===== config.mk =====
export PLATFORM = asap7
export DESIGN_NAME = mac_operand_sequencer
export DESIGN_NICKNAME = d
export VERILOG_FILES = /design/src/rtl/mac_operand_sequencer.sv
export SDC_FILE = /design/constraint.sdc
export NUM_CORES = 1
export LEC_CHECK = 0
export BUFFER_PORTS_ARGS = -buffer_cell BUFx3_ASAP7_75t_R
export CAP_MARGIN = 20
export CORE_ASPECT_RATIO = 0.8
export CORE_MARGIN = 1.2
export CORE_UTILIZATION = 45
export CORNER = WC
export DETAILED_ROUTE_END_ITERATION = 6
export GPL_TIMING_DRIVEN = 0
export PLACE_DENSITY = 0.72
export SKIP_CTS_REPAIR_TIMING = 1
export SKIP_LAST_GASP = 1
export SYNTH_ARGS = -nofsm -noshare
export SYNTH_HDL_FRONTEND = slang
export SYNTH_SLANG_ARGS = --single-unit

===== constraint.sdc =====
# times in ps, capacitances in fF
create_clock -name clk -period 390 [get_ports clk]
set_input_delay 19.5 -clock clk [delete_from_list [all_inputs] [get_ports clk]]
set_output_delay 19.5 -clock clk [all_outputs]
set_load 0.5 [all_outputs]

===== src/rtl/mac_operand_sequencer.sv =====
// mac_operand_sequencer
// Host-side driver for an accumulate-every-cycle MAC. Holds DEPTH operand
// pairs written by the host; on start it clears the MAC for one cycle, then
// streams min(len, DEPTH) pairs into it, and finally captures the MAC result
// and whether any carry-out was seen during the run.
//
// Optional build macro: MAC_SAT_EN -- when defined, a run that saw a carry-out
// captures an all-ones dot_out instead of the wrapped MAC result.
//
// Ports
//   clk, rst          clock (rising edge), synchronous active-high reset
//   wr_en/wr_addr     operand buffer write strobe and entry index (IDLE only)
//   wr_a, wr_b        operand pair to store
//   start, len        launch a run of len pairs (len > DEPTH clamps to DEPTH)
//   busy              high while a run is in progress (CLR/RUN/CAP)
//   done              one-cycle pulse when dot_out/ovf are updated
//   dot_out, ovf      captured dot product and carry-seen flag
//   mac_a, mac_b      operands to the MAC (zero outside RUN)
//   mac_clr, mac_cin  MAC clear (also asserted during rst), carry-in (tied 0)
//   mac_result        MAC accumulator value
//   mac_cout          MAC carry-out
module mac_operand_sequencer #(
  parameter int unsigned DATA_W = 4,
  parameter int unsigned ACC_W  = 8,
  parameter int unsigned DEPTH  = 8
) (
  input  logic                       clk,
  input  logic                       rst,
  input  logic                       wr_en,
  input  logic [$clog2(DEPTH)-1:0]   wr_addr,
  input  logic [DATA_W-1:0]          wr_a,
  input  logic [DATA_W-1:0]          wr_b,
  input  logic                       start,
  input  logic [$clog2(DEPTH):0]     len,
  output logic                       busy,
  output logic                       done,
  output logic [ACC_W-1:0]           dot_out,
  output logic                       ovf,
  output logic [DATA_W-1:0]          mac_a,
  output logic [DATA_W-1:0]          mac_b,
  output logic                       mac_clr,
  output logic                       mac_cin,
  input  logic [ACC_W-1:0]           mac_result,
  input  logic                       mac_cout
);

  localparam int unsigned AW = $clog2(DEPTH);
  localparam int unsigned LW = AW + 1;

  typedef enum logic [1:0] {
    S_IDLE = 2'd0,
    S_CLR  = 2'd1,
    S_RUN  = 2'd2,
    S_CAP  = 2'd3
  } state_t;

  state_t              state_q, state_d;
  logic [AW-1:0]       idx_q, idx_d;
  logic [AW-1:0]       last_q, last_d;
  logic                ovf_acc_q, ovf_acc_d;
  logic                done_q, done_d;
  logic [ACC_W-1:0]    dot_q, dot_d;
  logic                ovf_q, ovf_d;
  logic [LW-1:0]       len_clamped;

  logic [DATA_W-1:0]   mem_a [DEPTH];
  logic [DATA_W-1:0]   mem_b [DEPTH];

  // Requested length clamped to the buffer size.
  assign len_clamped = (len > LW'(DEPTH)) ? LW'(DEPTH) : len;

  // Operand buffer: cleared on reset, writable only while idle.
  always_ff @(posedge clk) begin
    if (rst) begin
      for (int unsigned i = 0; i < DEPTH; i++) begin
        mem_a[i] <= '0;
        mem_b[i] <= '0;
      end
    end else if (wr_en && (state_q == S_IDLE)) begin
      mem_a[wr_addr] <= wr_a;
      mem_b[wr_addr] <= wr_b;
    end
  end

  // State and datapath registers.
  always_ff @(posedge clk) begin
    if (rst) begin
      state_q   <= S_IDLE;
      idx_q     <= '0;
      last_q    <= '0;
      ovf_acc_q <= 1'b0;
      done_q    <= 1'b0;
      dot_q     <= '0;
      ovf_q     <= 1'b0;
    end else begin
      state_q   <= state_d;
      idx_q     <= idx_d;
      last_q    <= last_d;
      ovf_acc_q <= ovf_acc_d;
      done_q    <= done_d;
      dot_q     <= dot_d;
      ovf_q     <= ovf_d;
    end
  end

  // Next-state and next-value logic.
  always_comb begin
    state_d   = state_q;
    idx_d     = idx_q;
    last_d    = last_q;
    ovf_acc_d = ovf_acc_q;
    done_d    = 1'b0;
    dot_d     = dot_q;
    ovf_d     = ovf_q;

    case (state_q)
      S_IDLE: begin
        if (start) begin
          if (len_clamped != '0) begin
            state_d   = S_CLR;
            last_d    = AW'(len_clamped - LW'(1));
            ovf_acc_d = 1'b0;
          end else begin
            // Empty run: report a zero result immediately.
            done_d = 1'b1;
            dot_d  = '0;
            ovf_d  = 1'b0;
          end
        end
      end
      S_CLR: begin
        state_d = S_RUN;
        idx_d   = '0;
      end
      S_RUN: begin
        ovf_acc_d = ovf_acc_q | mac_cout;
        if (idx_q == last_q) begin
          state_d = S_CAP;
        end else begin
          idx_d = idx_q + AW'(1);
        end
      end
      S_CAP: begin
`ifdef MAC_SAT_EN
        dot_d = ovf_acc_q ? {ACC_W{1'b1}} : mac_result;
`else
        dot_d = mac_result;
`endif
        ovf_d   = ovf_acc_q;
        done_d  = 1'b1;
        state_d = S_IDLE;
      end
      default: begin
        state_d = S_IDLE;
      end
    endcase
  end

  // MAC drive: operands only in RUN so the accumulator holds elsewhere.
  assign mac_a   = (state_q == S_RUN) ? mem_a[idx_q] : '0;
  assign mac_b   = (state_q == S_RUN) ? mem_b[idx_q] : '0;
  assign mac_clr = rst | (state_q == S_CLR);
  assign mac_cin = 1'b0;

  assign busy    = (state_q != S_IDLE);
  assign done    = done_q;
  assign dot_out = dot_q;
  assign ovf     = ovf_q;

endmodule

==> Word-level counts from Yosys, hierarchy flattened <==
Memory sizes are Yosys's and may differ from the RTL's. A register that Yosys moved wholly into a read port is not among the register bits.
Cells that the tools add are included.
{ "totals": {"register_bits": 19, "ram_bits": 64, "input_bits": 28, "out_inout_bits": 21, "word_cells": 73, "memories": 2} }
{ "memory_table": {"columns": ["memory", "depth", "width", "read_ports", "rd_clocked_by_memory_dff", "wr", "line_no", "source"], "rows": [
  ["mem_a", 8, 4, 1, 1, 8, "66", "logic [DATA_W-1:0] mem_a [DEPTH];"],
  ["mem_b", 8, 4, 1, 1, 8, "67", "logic [DATA_W-1:0] mem_b [DEPTH];"]
]} }
{ "classes": {"n_addsub": 2, "n_lt_le_gt_ge": 1, "eq_ne": 9, "mux": 36, "bitwise": 2, "n_reduce_logical": 14} }
{ "ops": {"columns": ["op", "n"], "rows": [
  ["3-bit two-way mux", 7],
  ["4-bit two-way mux", 5],
  ["8-bit two-way mux", 2],
  ["8-bit case mux with 2 select lines", 1],
  ["1-bit two-way mux", 13],
  ["3-bit AND reduction", 4],
  ["2-bit != test (second input constant)", 4],
  ["2-bit case mux with 4 select lines", 1],
  ["2-bit nonzero test", 4],
  ["4-bit OR reduction", 2],
  ["2-bit two-way mux", 3],
  ["1-bit case mux with 2 select lines", 3],
  ["3-bit case mux with 2 select lines", 1],
  ["2-bit equality test (second input constant)", 2],
  ["4-bit greater-than comparator (second input constant)", 1],
  ["4-bit nonzero test", 1],
  ["3-bit by 1-bit adder with 3-bit output (second input constant)", 1],
  ["3-bit equality test", 1],
  ["3-bit by 1-bit subtractor with 3-bit output (second input constant)", 1],
  ["2-bit by 1-bit equality test with 1-bit output (second input constant)", 1],
  ["2-bit zero test", 1],
  ["2-bit by 1-bit != test with 1-bit output (second input constant)", 1],
  ["1-bit OR", 2],
  ["2-bit AND reduction", 1],
  ["1-bit logical AND", 1]
]} }

==> Depth between registers and ports, before layout <==
Gate-level depths: netlist of the first run.
{ "logic_depth": {"word_depth": 7, "mapped_depth": 8, "depth_no_buf": 5} }

==> Least setup slack after synthesis of the first run <==
OpenSTA, ideal clock, no wires.
{ "synth_timing": {"path_type": "reg2reg", "from": "reg state_q[1]", "to": "mem mem_a[6][1]", "setup_ps": 28.2, "t_arrival_ps": 359.0, "t_required_ps": 361.8, "setup_slack_ps": 2.8, "stages_incl_launch_ff": 9, "n_path_buf": 3, "synth_period_minus_slack_ps": 387.2, "path_cell_list": "DFFHQNx1 -> BUFx6f -> AND2x4 -> INVx5 -> OR5x1 -> BUFx3 -> BUFx3 -> OAI21x1 -> OA21x2"} }
{ "synth_lines": {"columns": ["item", "line_no", "source"], "rows": [
  ["start, declared", "57", "state_t state_q, state_d;"],
  ["start signal, assigned", "96", "state_q <= state_d;"],
  ["end, declared", "66", null]
]} }

==> results.md, run 1 <==
- Run status: complete, but fails checks
- Share of layout cells above drive strength 1: 44.2%
- Final ANT Viol Nets: 0
- Drt total wl: 1500 µm
- Post-DP HPWL: 1030 µm
- Pins over their slew limit: 0
- Non-Filler Instances: 720
- Unrepaired setup endpoints after global routing: yes
- Final Cycle Share: 132%
- Global-route wire length before repair: 2170 µm
- Design area: 81.1 µm²
- Most frequent cells in the layout: 86 x DFFHQNx1, 84 x BUFx2, 60 x AO21x1
- Num CTS Buffers: 9
- Gr ovfl total: 0
- Setup TNS: -1532 ps
- WL M4: 199 µm
- Routed length per instance: 2.09 µm
- Leakage Power: 1.23 µW
- Final hold slack: 4.88 ps
- H-tree Lvls: 3
- CP max stage delay: 116 ps
- CTS tree: built
- TritonRoute pass-1 iters: 4
- Post-Syn Area: 64.6 µm²
- Chip width: 15.8 µm
- Syn_area_per_cell: 0.127 µm²
- Failing checks: negative setup slack
- Count of different cell masters after synthesis: 34
- Rel. slew slack: 57.3%
- N_diodes: 0
- Crit path max-delay family: compound AO/OA/AOI/OAI gates
- Dpl cell area: 70.8 µm²
- Seq cells post-synth: 86
- Maxcap violations: 0
- Ports: 49
- Latest clock arrival within the worst-skew pair: 97 ps
- Buf/Inv on CP: 3
- Fin crit period: 516 ps
- CTS root buf: BUFx4
- Clock skew: 6.90 ps
- Core area: 140 µm²
- Yosys Warn Count: 1
- Die Y: 13.1 µm
- Switching Share: 23.2%
- Total track usage: 8.18%
- Crit-path max FO: 8
- Combinational fraction of design power: 15.9%
- Share of power burned in registers: 42.4%
- Final nets: 665
- Switch Pwr: 121 µW
- Vias in the first global route: 4383
- Synth-to-Final Area Change: 25.4%
- Worst Tran Pin Value: 136 ps
- Fill cells: 677
- Crit path max-delay cell type: DFFHQNx1
- Clk slew on worst S/H paths: 40 ps
- Critical-path cell list: INVx2 > BUFx3 > OA211x2 > OR3x1 > OA211x2 > BUFx3
- Critical Path RT: 371 ps
- Initial Util: 46.0%
- Initial DRC count: 121
- Commonest non-fill, non-tap cell in the layout: DFFHQNx1
- Hold WC Path Type: in -> reg
- Crit end category: output pin
- Clk buf depth: 2
- Critical path type: reg -> out
- Inst Count DP: 633
- Maximum number of pins on one net before global-route repair: 16
- Crit path DAT: 497 ps
- DRC violations left: 0
- Routed vias/inst: 7.14
- # rows: 39
- Clk pwr share: 41.7%
- Hold Vio Cnt, Final: 0
- Post-Syn Nets: 538
- Worst VDD drop: 3120 µV
- Final setup fails: 40
- Power Internal: 399 µW
- # clock sinks: 86
- Syn Inst Count: 510
- Post-route setup slack: -126 ps
- Cell Pwr Density: 6430 mW/mm²
- M3 wire length: 723 µm
- Routability cong.: 0.610
- Register area share after synthesis: 38.8%
- PortBufs: 45
- Max layer used: M5
- Tot Pwr: 521 µW
- Critical Path Start Type: register
- Max Freq: 1.94 GHz
- DRT M2 WL: 530 µm
- DIE AREA: 207 µm²
- DR vias: 5141
cells by family after synthesis:
| family | count (synthesis) | synth area share (%) |
|---|---|---|
| flops | 86 | 38.8 |
| compound gates | 170 | 27.4 |
| other cells | 1 | 0.0677 |
| buf+inv | 101 | 9.36 |
| xor+xnor | 5 | 1.24 |
| simple gates | 147 | 23.2 |
layout make-up:
class / instances / area [µm²] / share of cell area, %
multi-input cells: 322 / 33.5 / 41.3
flip-flops and latches: 86 / 25.1 / 30.9
repair buffers: 124 / 10.1 / 12.5
plain buffers: 37 / 4.16 / 5.12
clock buffers: 15 / 3.31 / 4.08
inverters: 56 / 2.52 / 3.11
well taps: 78 / 2.27 / 2.81
clock inverters: 1 / 0.102 / 0.126
tie cells: 1 / 0.0437 / 0.0539
worst min-delay path, delay by kind of cell:
| kind | cells | cell delay, ps |
|---|---|---|
| AND/OR/NAND/NOR | 2 | 29 |
| buffers and inverters | 2 | 48 |
| AO/OA/AOI/OAI | 1 | 29 |
cell usage after synthesis:
| cell | instances | area, µm² |
|---|---|---|
| OR4x2 | 1 | 0.117 |
| BUFx2 | 35 | 2.55 |
| OA211x2 | 50 | 5.83 |
| XOR2x2 | 1 | 0.160 |
| OR5x1 | 2 | 0.233 |
| NAND2x1 | 39 | 3.41 |
| AO32x1 | 1 | 0.117 |
| OA21x2 | 29 | 2.96 |
| OR3x1 | 10 | 0.875 |
| AND5x1 | 1 | 0.117 |
| AOI21x1 | 2 | 0.233 |
| AND5x2 | 2 | 0.583 |
| XNOR2x2 | 4 | 0.642 |
| DFFHQNx1 | 86 | 25.1 |
| NOR3x1 | 17 | 2.73 |
| AND3x1 | 20 | 1.75 |
| OR4x1 | 2 | 0.204 |
| OAI21x1 | 17 | 1.98 |
| AOI211x1 | 2 | 0.350 |
| AND4x1 | 5 | 0.510 |
| INVx1 | 55 | 2.41 |
| OR2x2 | 1 | 0.0875 |
| NAND3x1 | 1 | 0.160 |
| AO21x2 | 8 | 0.816 |
| NOR2x1 | 38 | 3.32 |
| AND2x4 | 1 | 0.146 |
| NOR2x2 | 2 | 0.292 |
| TIELOx1 | 1 | 0.0437 |
| AO21x1 | 60 | 5.25 |
| AO221x1 | 1 | 0.146 |
| AND2x2 | 5 | 0.437 |
| BUFx6f | 2 | 0.292 |
| INVx5 | 1 | 0.102 |
| BUFx3 | 8 | 0.700 |
path summary, 6_finish.rpt:
| path | slack [ps] | from | end | cells past startpoint |
|---|---|---|---|---|
| min | 5 | mac_result[6] | dot_out[6] | 5 |
| min reg2reg | 90 | last_q[1] | last_q[1] | 1 |
| max reg2reg | -28 | state_q[1] | mem_a[4][3] | 8 |
| max | -126 | register | mac_a[1] | 6 |
per-layer routing:
metal  global-route usage (%)  up-vias
M7                          0        -
M6                          0        0
M5                       2.66        0
M4                       2.27       58
M3                       16.2      353
M2                       18.7     2741
M1                          -     1989
stage by stage:
| stage | util, % | setup slack [ps] |
|---|---|---|
| 2_1_floorplan | - | 2.80 |
| 3_3_place_gp | 50.4 | -48.6 |
| 3_5_place_dp | 50.4 | -50.0 |
| 4_1_cts | 52.9 | -162 |
| 5_1_grt | 57.7 | -140 |
| 6_report | 57.7 | -126 |
state kept, by name (all words and copies together), names as in the netlist, named ones only:
name / count
mem_b: 32
dot_out: 8
idx_q: 3
done: 1
mem_a: 32
last_q: 3
ovf_acc_q: 1
ovf: 1
state_q: 2
power groups by stage:
stage	clock network, µW	logic [µW]	registers, µW
2_1_floorplan	0	50.8	230
3_3_place_gp	0	67.6	230
3_5_place_dp	0	68.5	230
4_1_cts	218	68.8	221
5_1_grt	224	86.2	222
6_report	217	82.7	221
(Power assumes the default switching activity.)
==> run 2: changes to the inputs <==
- CTS_BUF_LIST: unset -> BUFx16f_ASAP7_75t_R
==> run 2 against run 1 <==
Effect of this change: the flow still finishes with violations (negative setup slack); core utilization shrank 2.4 points; worst hold slack lost 1.9 ps; sequential power grew 2%; combinational power shrank 11%; cell count shrank 8.2%; largest power group is now clock; die area is the same; global-route usage is essentially flat; sequential share of layout area grew 1.4 points; final area shrank 4.2%; wire length shrank 6.3%; clock power grew 30%; via count shrank 5.9%; largest cell class unchanged.
==> results.md, run 2 (same netlist as run 1, synthesis figures left out) <==
- Run status: complete, but fails checks
- Failing checks: negative setup slack
- Maxcap violations: 0 (unchanged)
- Routed vias/inst: 7.32 (+2.5%)
- Final ANT Viol Nets: 0 (unchanged)
- Clock skew: 4.37 ps (-2.53 ps)
- Routability cong.: 0.610 (unchanged)
- DRC violations left: 0 (unchanged)
- Vias in the first global route: 4373 (-0.23%)
- GRT Max-Usage Layer: M2
- Final setup fails: 9 (-78%)
- Crit path max-delay family: compound AO/OA/AOI/OAI gates
- Switching Share: 22.7% (-0.49 points)
- Commonest non-fill, non-tap cell in the layout: DFFHQNx1
- Worst VDD drop: 4190 µV (+34%)
- Maximum number of pins on one net before global-route repair: 16 (unchanged)
- Rel. slew slack: 59.3% (+1.9 points)
- Latest clock arrival within the worst-skew pair: 66 ps (-31 ps)
- Share of layout cells above drive strength 1: 38.6% (-5.6 points)
- # rows: 39 (unchanged)
- R2r worst-path depth: 7 (-1)
- Ports: 49 (unchanged)
- H-tree Lvls: 3 (unchanged)
- Reg2reg end: mem_a[4][2]
- Fill cells: 662 (-2.2%)
- R2R Path Start: state_q[1]
- Clk pwr share: 48.6% (+6.9 points)
- Leakage Power: 1.18 µW (-4.4%)
- CTS root buf: BUFx16f
- Hold WC Path Type: in -> reg
- Most frequent cells in the layout: 86 x DFFHQNx1, 60 x AO21x1, 58 x BUFx3
- M4 Track Usage GR: 2.87% (+0.59 points)
- Clk buf depth: 2 (unchanged)
- Die Y: 13.1 µm (unchanged)
- TritonRoute pass-1 iters: 4 (unchanged)
- Share of power burned in registers: 38.7% (-3.7 points)
- Initial Util: 46.0% (unchanged)
- Area occupied by multi-input gates: 33.5 µm² (unchanged)
- Combinational fraction of design power: 12.7% (-3.2 points)
- Fin crit period: 463 ps (-53.7 ps)
- Final nets: 606 (-8.9%)
- Tot Pwr: 580 µW (+11%)
- Routed length per instance: 2.13 µm (+2.0%)
- Hold path endpoint: mem_b[4][0]
- Critical-path cell list: INVx2 > BUFx3 > OA211x2 > OR3x1 > OA211x2 > BUFx3
- Min-Delay Path Depth: 2 (-3)
- Worst Tran Pin Value: 130 ps (-6.21 ps)
- Critical path type: reg -> out
- Final hold slack: 2.97 ps (-1.91 ps)
- Core area: 140 µm² (unchanged)
- Critical Path Start Type: register
- Power Internal: 447 µW (+12%)
- Initial DRC count: 114 (-5.8%)
- PortBufs: 45 (unchanged)
- Reg2Reg Setup Slack: -0.03 ps (+28 ps)
- Hold Vio Cnt, Final: 0 (unchanged)
- Num CTS Buffers: 9 (unchanged)
- Crit end category: output pin
- Final Cycle Share: 119% (-14 points)
- DIE AREA: 207 µm² (unchanged)
- N_diodes: 0 (unchanged)
- Chip width: 15.8 µm (unchanged)
- Synth-to-Final Area Change: 20.2%
- Pins over their slew limit: 0 (unchanged)
- Switch Pwr: 132 µW (+8.8%)
- Register area: 25.1 µm² (unchanged)
- Post-DP HPWL: 1030 µm (unchanged)
- Crit path max-delay cell type: DFFHQNx1
- Dpl cell area: 70.8 µm² (unchanged)
- Cell Pwr Density: 7470 mW/mm² (+16%)
- M3 GRT Util: 16.0% (-0.17 points)
- Design area: 77.7 µm² (-4.2%)
- Clk slew on worst S/H paths: 17 ps (-23 ps)
- Gr ovfl total: 0 (unchanged)
- Post-route setup slack: -72.6 ps (+53.7 ps)
- # clock sinks: 86 (unchanged)
- Drt total wl: 1410 µm (-6.3%)
- Crit path DAT: 443 ps (-54 ps)
- Unrepaired setup endpoints after global routing: yes
- CP max stage delay: 108 ps (-8 ps)
- Max Freq: 2.16 GHz (+12%)
- GR Util M2: 18.5% (-0.19 points)
- CTS tree: built
- DR vias: 4837 (-5.9%)
- Global-route wire length before repair: 2160 µm (-0.55%)
- Buf/Inv on CP: 3 (unchanged)
- Total track usage: 8.19% (about the same)
- Critical Path RT: 371 ps (about the same)
- Hold_sp: wr_b[0]
- Crit-path max FO: 8 (unchanged)
-- run 2: how the worst max path moves through the flow --
stage,end,slack [ps],cells after the start,start
floorplan,mem_a[6][1],3,8,state_q[1]
global placement,mac_b[1],-49,7,register
detailed placement,mac_b[2],-50,7,register
CTS,mac_b[2],-123,7,register
global route,mac_a[2],-84,6,register
finish,mac_b[0],-73,6,register
-- run 2: power groups by stage --
| stage | logic (µW) | registers [µW] | clock network [µW] |
|---|---|---|---|
| after floorplan | 50.8 | 230 | 0 |
| after global placement | 67.6 | 230 | 0 |
| after detailed placement | 68.5 | 230 | 0 |
| after CTS | 68.7 | 225 | 284 |
| after global routing | 76.9 | 225 | 289 |
| final | 73.6 | 225 | 282 |
-- run 2: cell type report --
type | count | share of cell area (%)
multi-input combinational | 322 | 43.1
tie | 1 | 0.0563
inverter | 56 | 3.25
clock inverter | 2 | 0.206
buffer | 36 | 4.86
tap | 78 | 2.93
sequential | 86 | 32.3
timing repair buffer | 66 | 7.53
clock buffer | 14 | 5.78
-- run 2: routing by layer --
layer  vias to the layer above  routed length, µm
M1                        1871                  -
M2                        2606                521
M3                         306                679
M4                          54                160
M5                           0                 48
M6                           0                  0
M7                           -                  0
-- run 2: per-stage QoR --
stage	TNS, ps	setup slack (ps)	cells	utilization, %
6_report	-534	-72.6	661	55.3
2_1_floorplan	0	2.80	510	-
4_1_cts	-1505	-123	649	53.8
3_3_place_gp	-710	-48.6	633	50.4
5_1_grt	-685	-83.7	661	55.3
3_5_place_dp	-853	-50.0	633	50.4
==> run 3: changes to the inputs <==
- CORE_UTILIZATION: 45 -> 52
- PLACE_DENSITY: 0.72 -> 0.8
- TNS_END_PERCENT: unset -> 30
==> run 3 against run 2 <==
Effect of this change: the run still ends with negative setup slack unresolved; flip-flop and latch count is the same; wire length is 2.5% lower; final area shrank 2.5%; cell count fell by 1.8%; first-iteration DRC count grew 9.6%; critical path type unchanged.
==> results.md, run 3 (same netlist as run 1, synthesis figures left out) <==
- Routability cong.: 0.623 (+2.2%)
- Hold_sp: wr_b[3]
- Final ANT Viol Nets: 0 (unchanged)
- Share of layout cells above drive strength 1: 37.4% (-1.2 points)
- Clk buf depth: 2 (unchanged)
- Cell Pwr Density: 6620 mW/mm² (-11%)
- Non-Filler Instances: 649 (-1.8%)
- Synth-to-Final Area Change: 17.1%
- Buf/Inv on CP: 3 (unchanged)
- Worst Tran Pin Value: 126 ps (-3.95 ps)
- Die Y: 12.4 µm (-5.7%)
- Latest clock arrival within the worst-skew pair: 65 ps (about the same)
- GRT Max-Usage Layer: M2
- Most frequent cells in the layout: 86 x DFFHQNx1, 60 x AO21x1, 57 x INVx1
- N_diodes: 0 (unchanged)
- Chip width: 14.9 µm (-5.9%)
- Worst VDD drop: 2770 µV (-34%)
- TritonRoute pass-1 iters: 4 (unchanged)
- Final setup fails: 21 (+12)
- Routed length per instance: 2.12 µm (-0.68%)
- Run status: complete, but fails checks
- Unrepaired setup endpoints after global routing: yes
- DIE AREA: 184 µm² (-11%)
- Inst Count DP: 627 (-0.95%)
- Gr ovfl total: 0 (unchanged)
- Total track usage: 8.93% (+0.74 points)
- Pins over their slew limit: 0 (unchanged)
- Rel. slew slack: 60.5% (+1.2 points)
- Max Freq: 2.16 GHz (-0.10%)
- M4 Track Usage GR: 2.63% (-0.24 points)
- CTS tree: built
- Routed vias/inst: 7.39 (+0.94%)
- Fin crit period: 463 ps (+0.470 ps)
- Maximum number of pins on one net before global-route repair: 13 (-3)
- Commonest non-fill, non-tap cell in the layout: DFFHQNx1
- Clock skew: 4.27 ps (-0.104 ps)
- PortBufs: 45 (unchanged)
- Critical Path Start Type: register
- # rows: 36 (-7.7%)
- DRC violations left: 0 (unchanged)
- Crit-path max FO: 5 (-3)
- Final nets: 602 (-0.66%)
- Ports: 49 (unchanged)
- Post-route setup slack: -73.1 ps (-0.470 ps)
- # clock sinks: 86 (unchanged)
- Initial DRC count: 125 (+9.6%)
- Critical Path RT: 371 ps (about the same)
- R2R Path Start: state_q[1]
- Post-DP HPWL: 1000 µm (-2.4%)
- H-tree Lvls: 3 (unchanged)
- Hold WC Path Type: in -> reg
- M3 GRT Util: 17.7% (+1.6 points)
- Crit end category: output pin
- Critical-path cell list: BUFx6f > BUFx6f > NAND2x1 > OA211x2 > OR3x1 > OA211x2 > BUFx3
- CTS root buf: BUFx16f
- Failing checks: negative setup slack
- Num CTS Buffers: 9 (unchanged)
- GR Util M2: 20.5% (+1.9 points)
- Drt total wl: 1370 µm (-2.5%)
- Global-route wire length before repair: 2090 µm (-3.1%)
- Core area: 121 µm² (-14%)
- Final Cycle Share: 119% (+0.12 points)
- Vias in the first global route: 4319 (-1.2%)
- CP max stage delay: 91 ps (-17 ps)
- Maxcap violations: 0 (unchanged)
- Hold Vio Cnt, Final: 0 (unchanged)
- Leakage Power: 1.14 µW (-3.5%)
- Worst slack at placement: -50.2 ps (-0.144 ps)
- Crit path DAT: 444 ps (about the same)
- DR vias: 4794 (-0.89%)
- Clk slew on worst S/H paths: 16 ps (about the same)
- Crit path max-delay cell type: DFFHQNx1
- Initial Util: 53.5% (+7.5 points)
- Critical path type: reg -> out
- Crit path max-delay family: compound AO/OA/AOI/OAI gates
## run 3: changes by cell type in the layout (fill, tap and decap cells not counted), moves of 2 or more
cell / delta
BUFx3: -6
BUFx16f: -5
BUFx2: +2
INVx1: +3
## run 3: where the power goes
| group | internal [µW] | switching [µW] |
|---|---|---|
| clock | 126 | 77.6 |
| sequential | 219 | 5.42 |
| combinational | 34.4 | 37.6 |
| total | 380 | 121 |
## run 3: metal layers
layer | share of wire (%) | vias to the layer above | routed length [µm]
M5 | 3.8 | 0 | 52
M7 | 0 | - | 0
M4 | 13 | 57 | 174
M6 | 0 | 0 | 0
M1 | - | 1861 | -
M3 | 48 | 358 | 654
M2 | 36 | 2518 | 492
## run 3: final cells by class
| type | instances | area (µm²) |
|---|---|---|
| inverter | 56 | 2.52 |
| clock inverter | 5 | 0.262 |
| buffer | 36 | 3.60 |
| timing repair buffer | 62 | 5.69 |
| tap | 72 | 2.10 |
| fill | 608 | 45.0 |
| sequential | 86 | 25.1 |
| tie | 1 | 0.0437 |
| multi-input combinational | 322 | 33.5 |
| clock buffer | 9 | 2.89 |
## run 3: path summary, 6_finish.rpt
kind	cells after the start	slack, ps	endpoint
max	7	-73	mac_b[0]
min	2	2	mem_b[7][3]
max reg2reg	7	-10	mem_b[5][2]
min reg2reg	1	91	last_q[1]
## run 3: per-stage QoR
| stage | hold slack [ps] | total power, µW | setup TNS [ps] | utilization [%] | cell area, µm² |
|---|---|---|---|---|---|
| 6_report | 2.45 | 501 | -577 | 62.7 | 75.7 |
| 5_1_grt | 1.72 | 512 | -797 | 62.7 | 75.7 |
| 4_1_cts | 1.39 | 498 | -1242 | 61.1 | 73.8 |
| 3_5_place_dp | 72.4 | 298 | -743 | 58.5 | 70.7 |
| 3_3_place_gp | 72.7 | 297 | -690 | 58.5 | 70.7 |
| 2_1_floorplan | 32.2 | 280 | 0 | - | 64.6 |
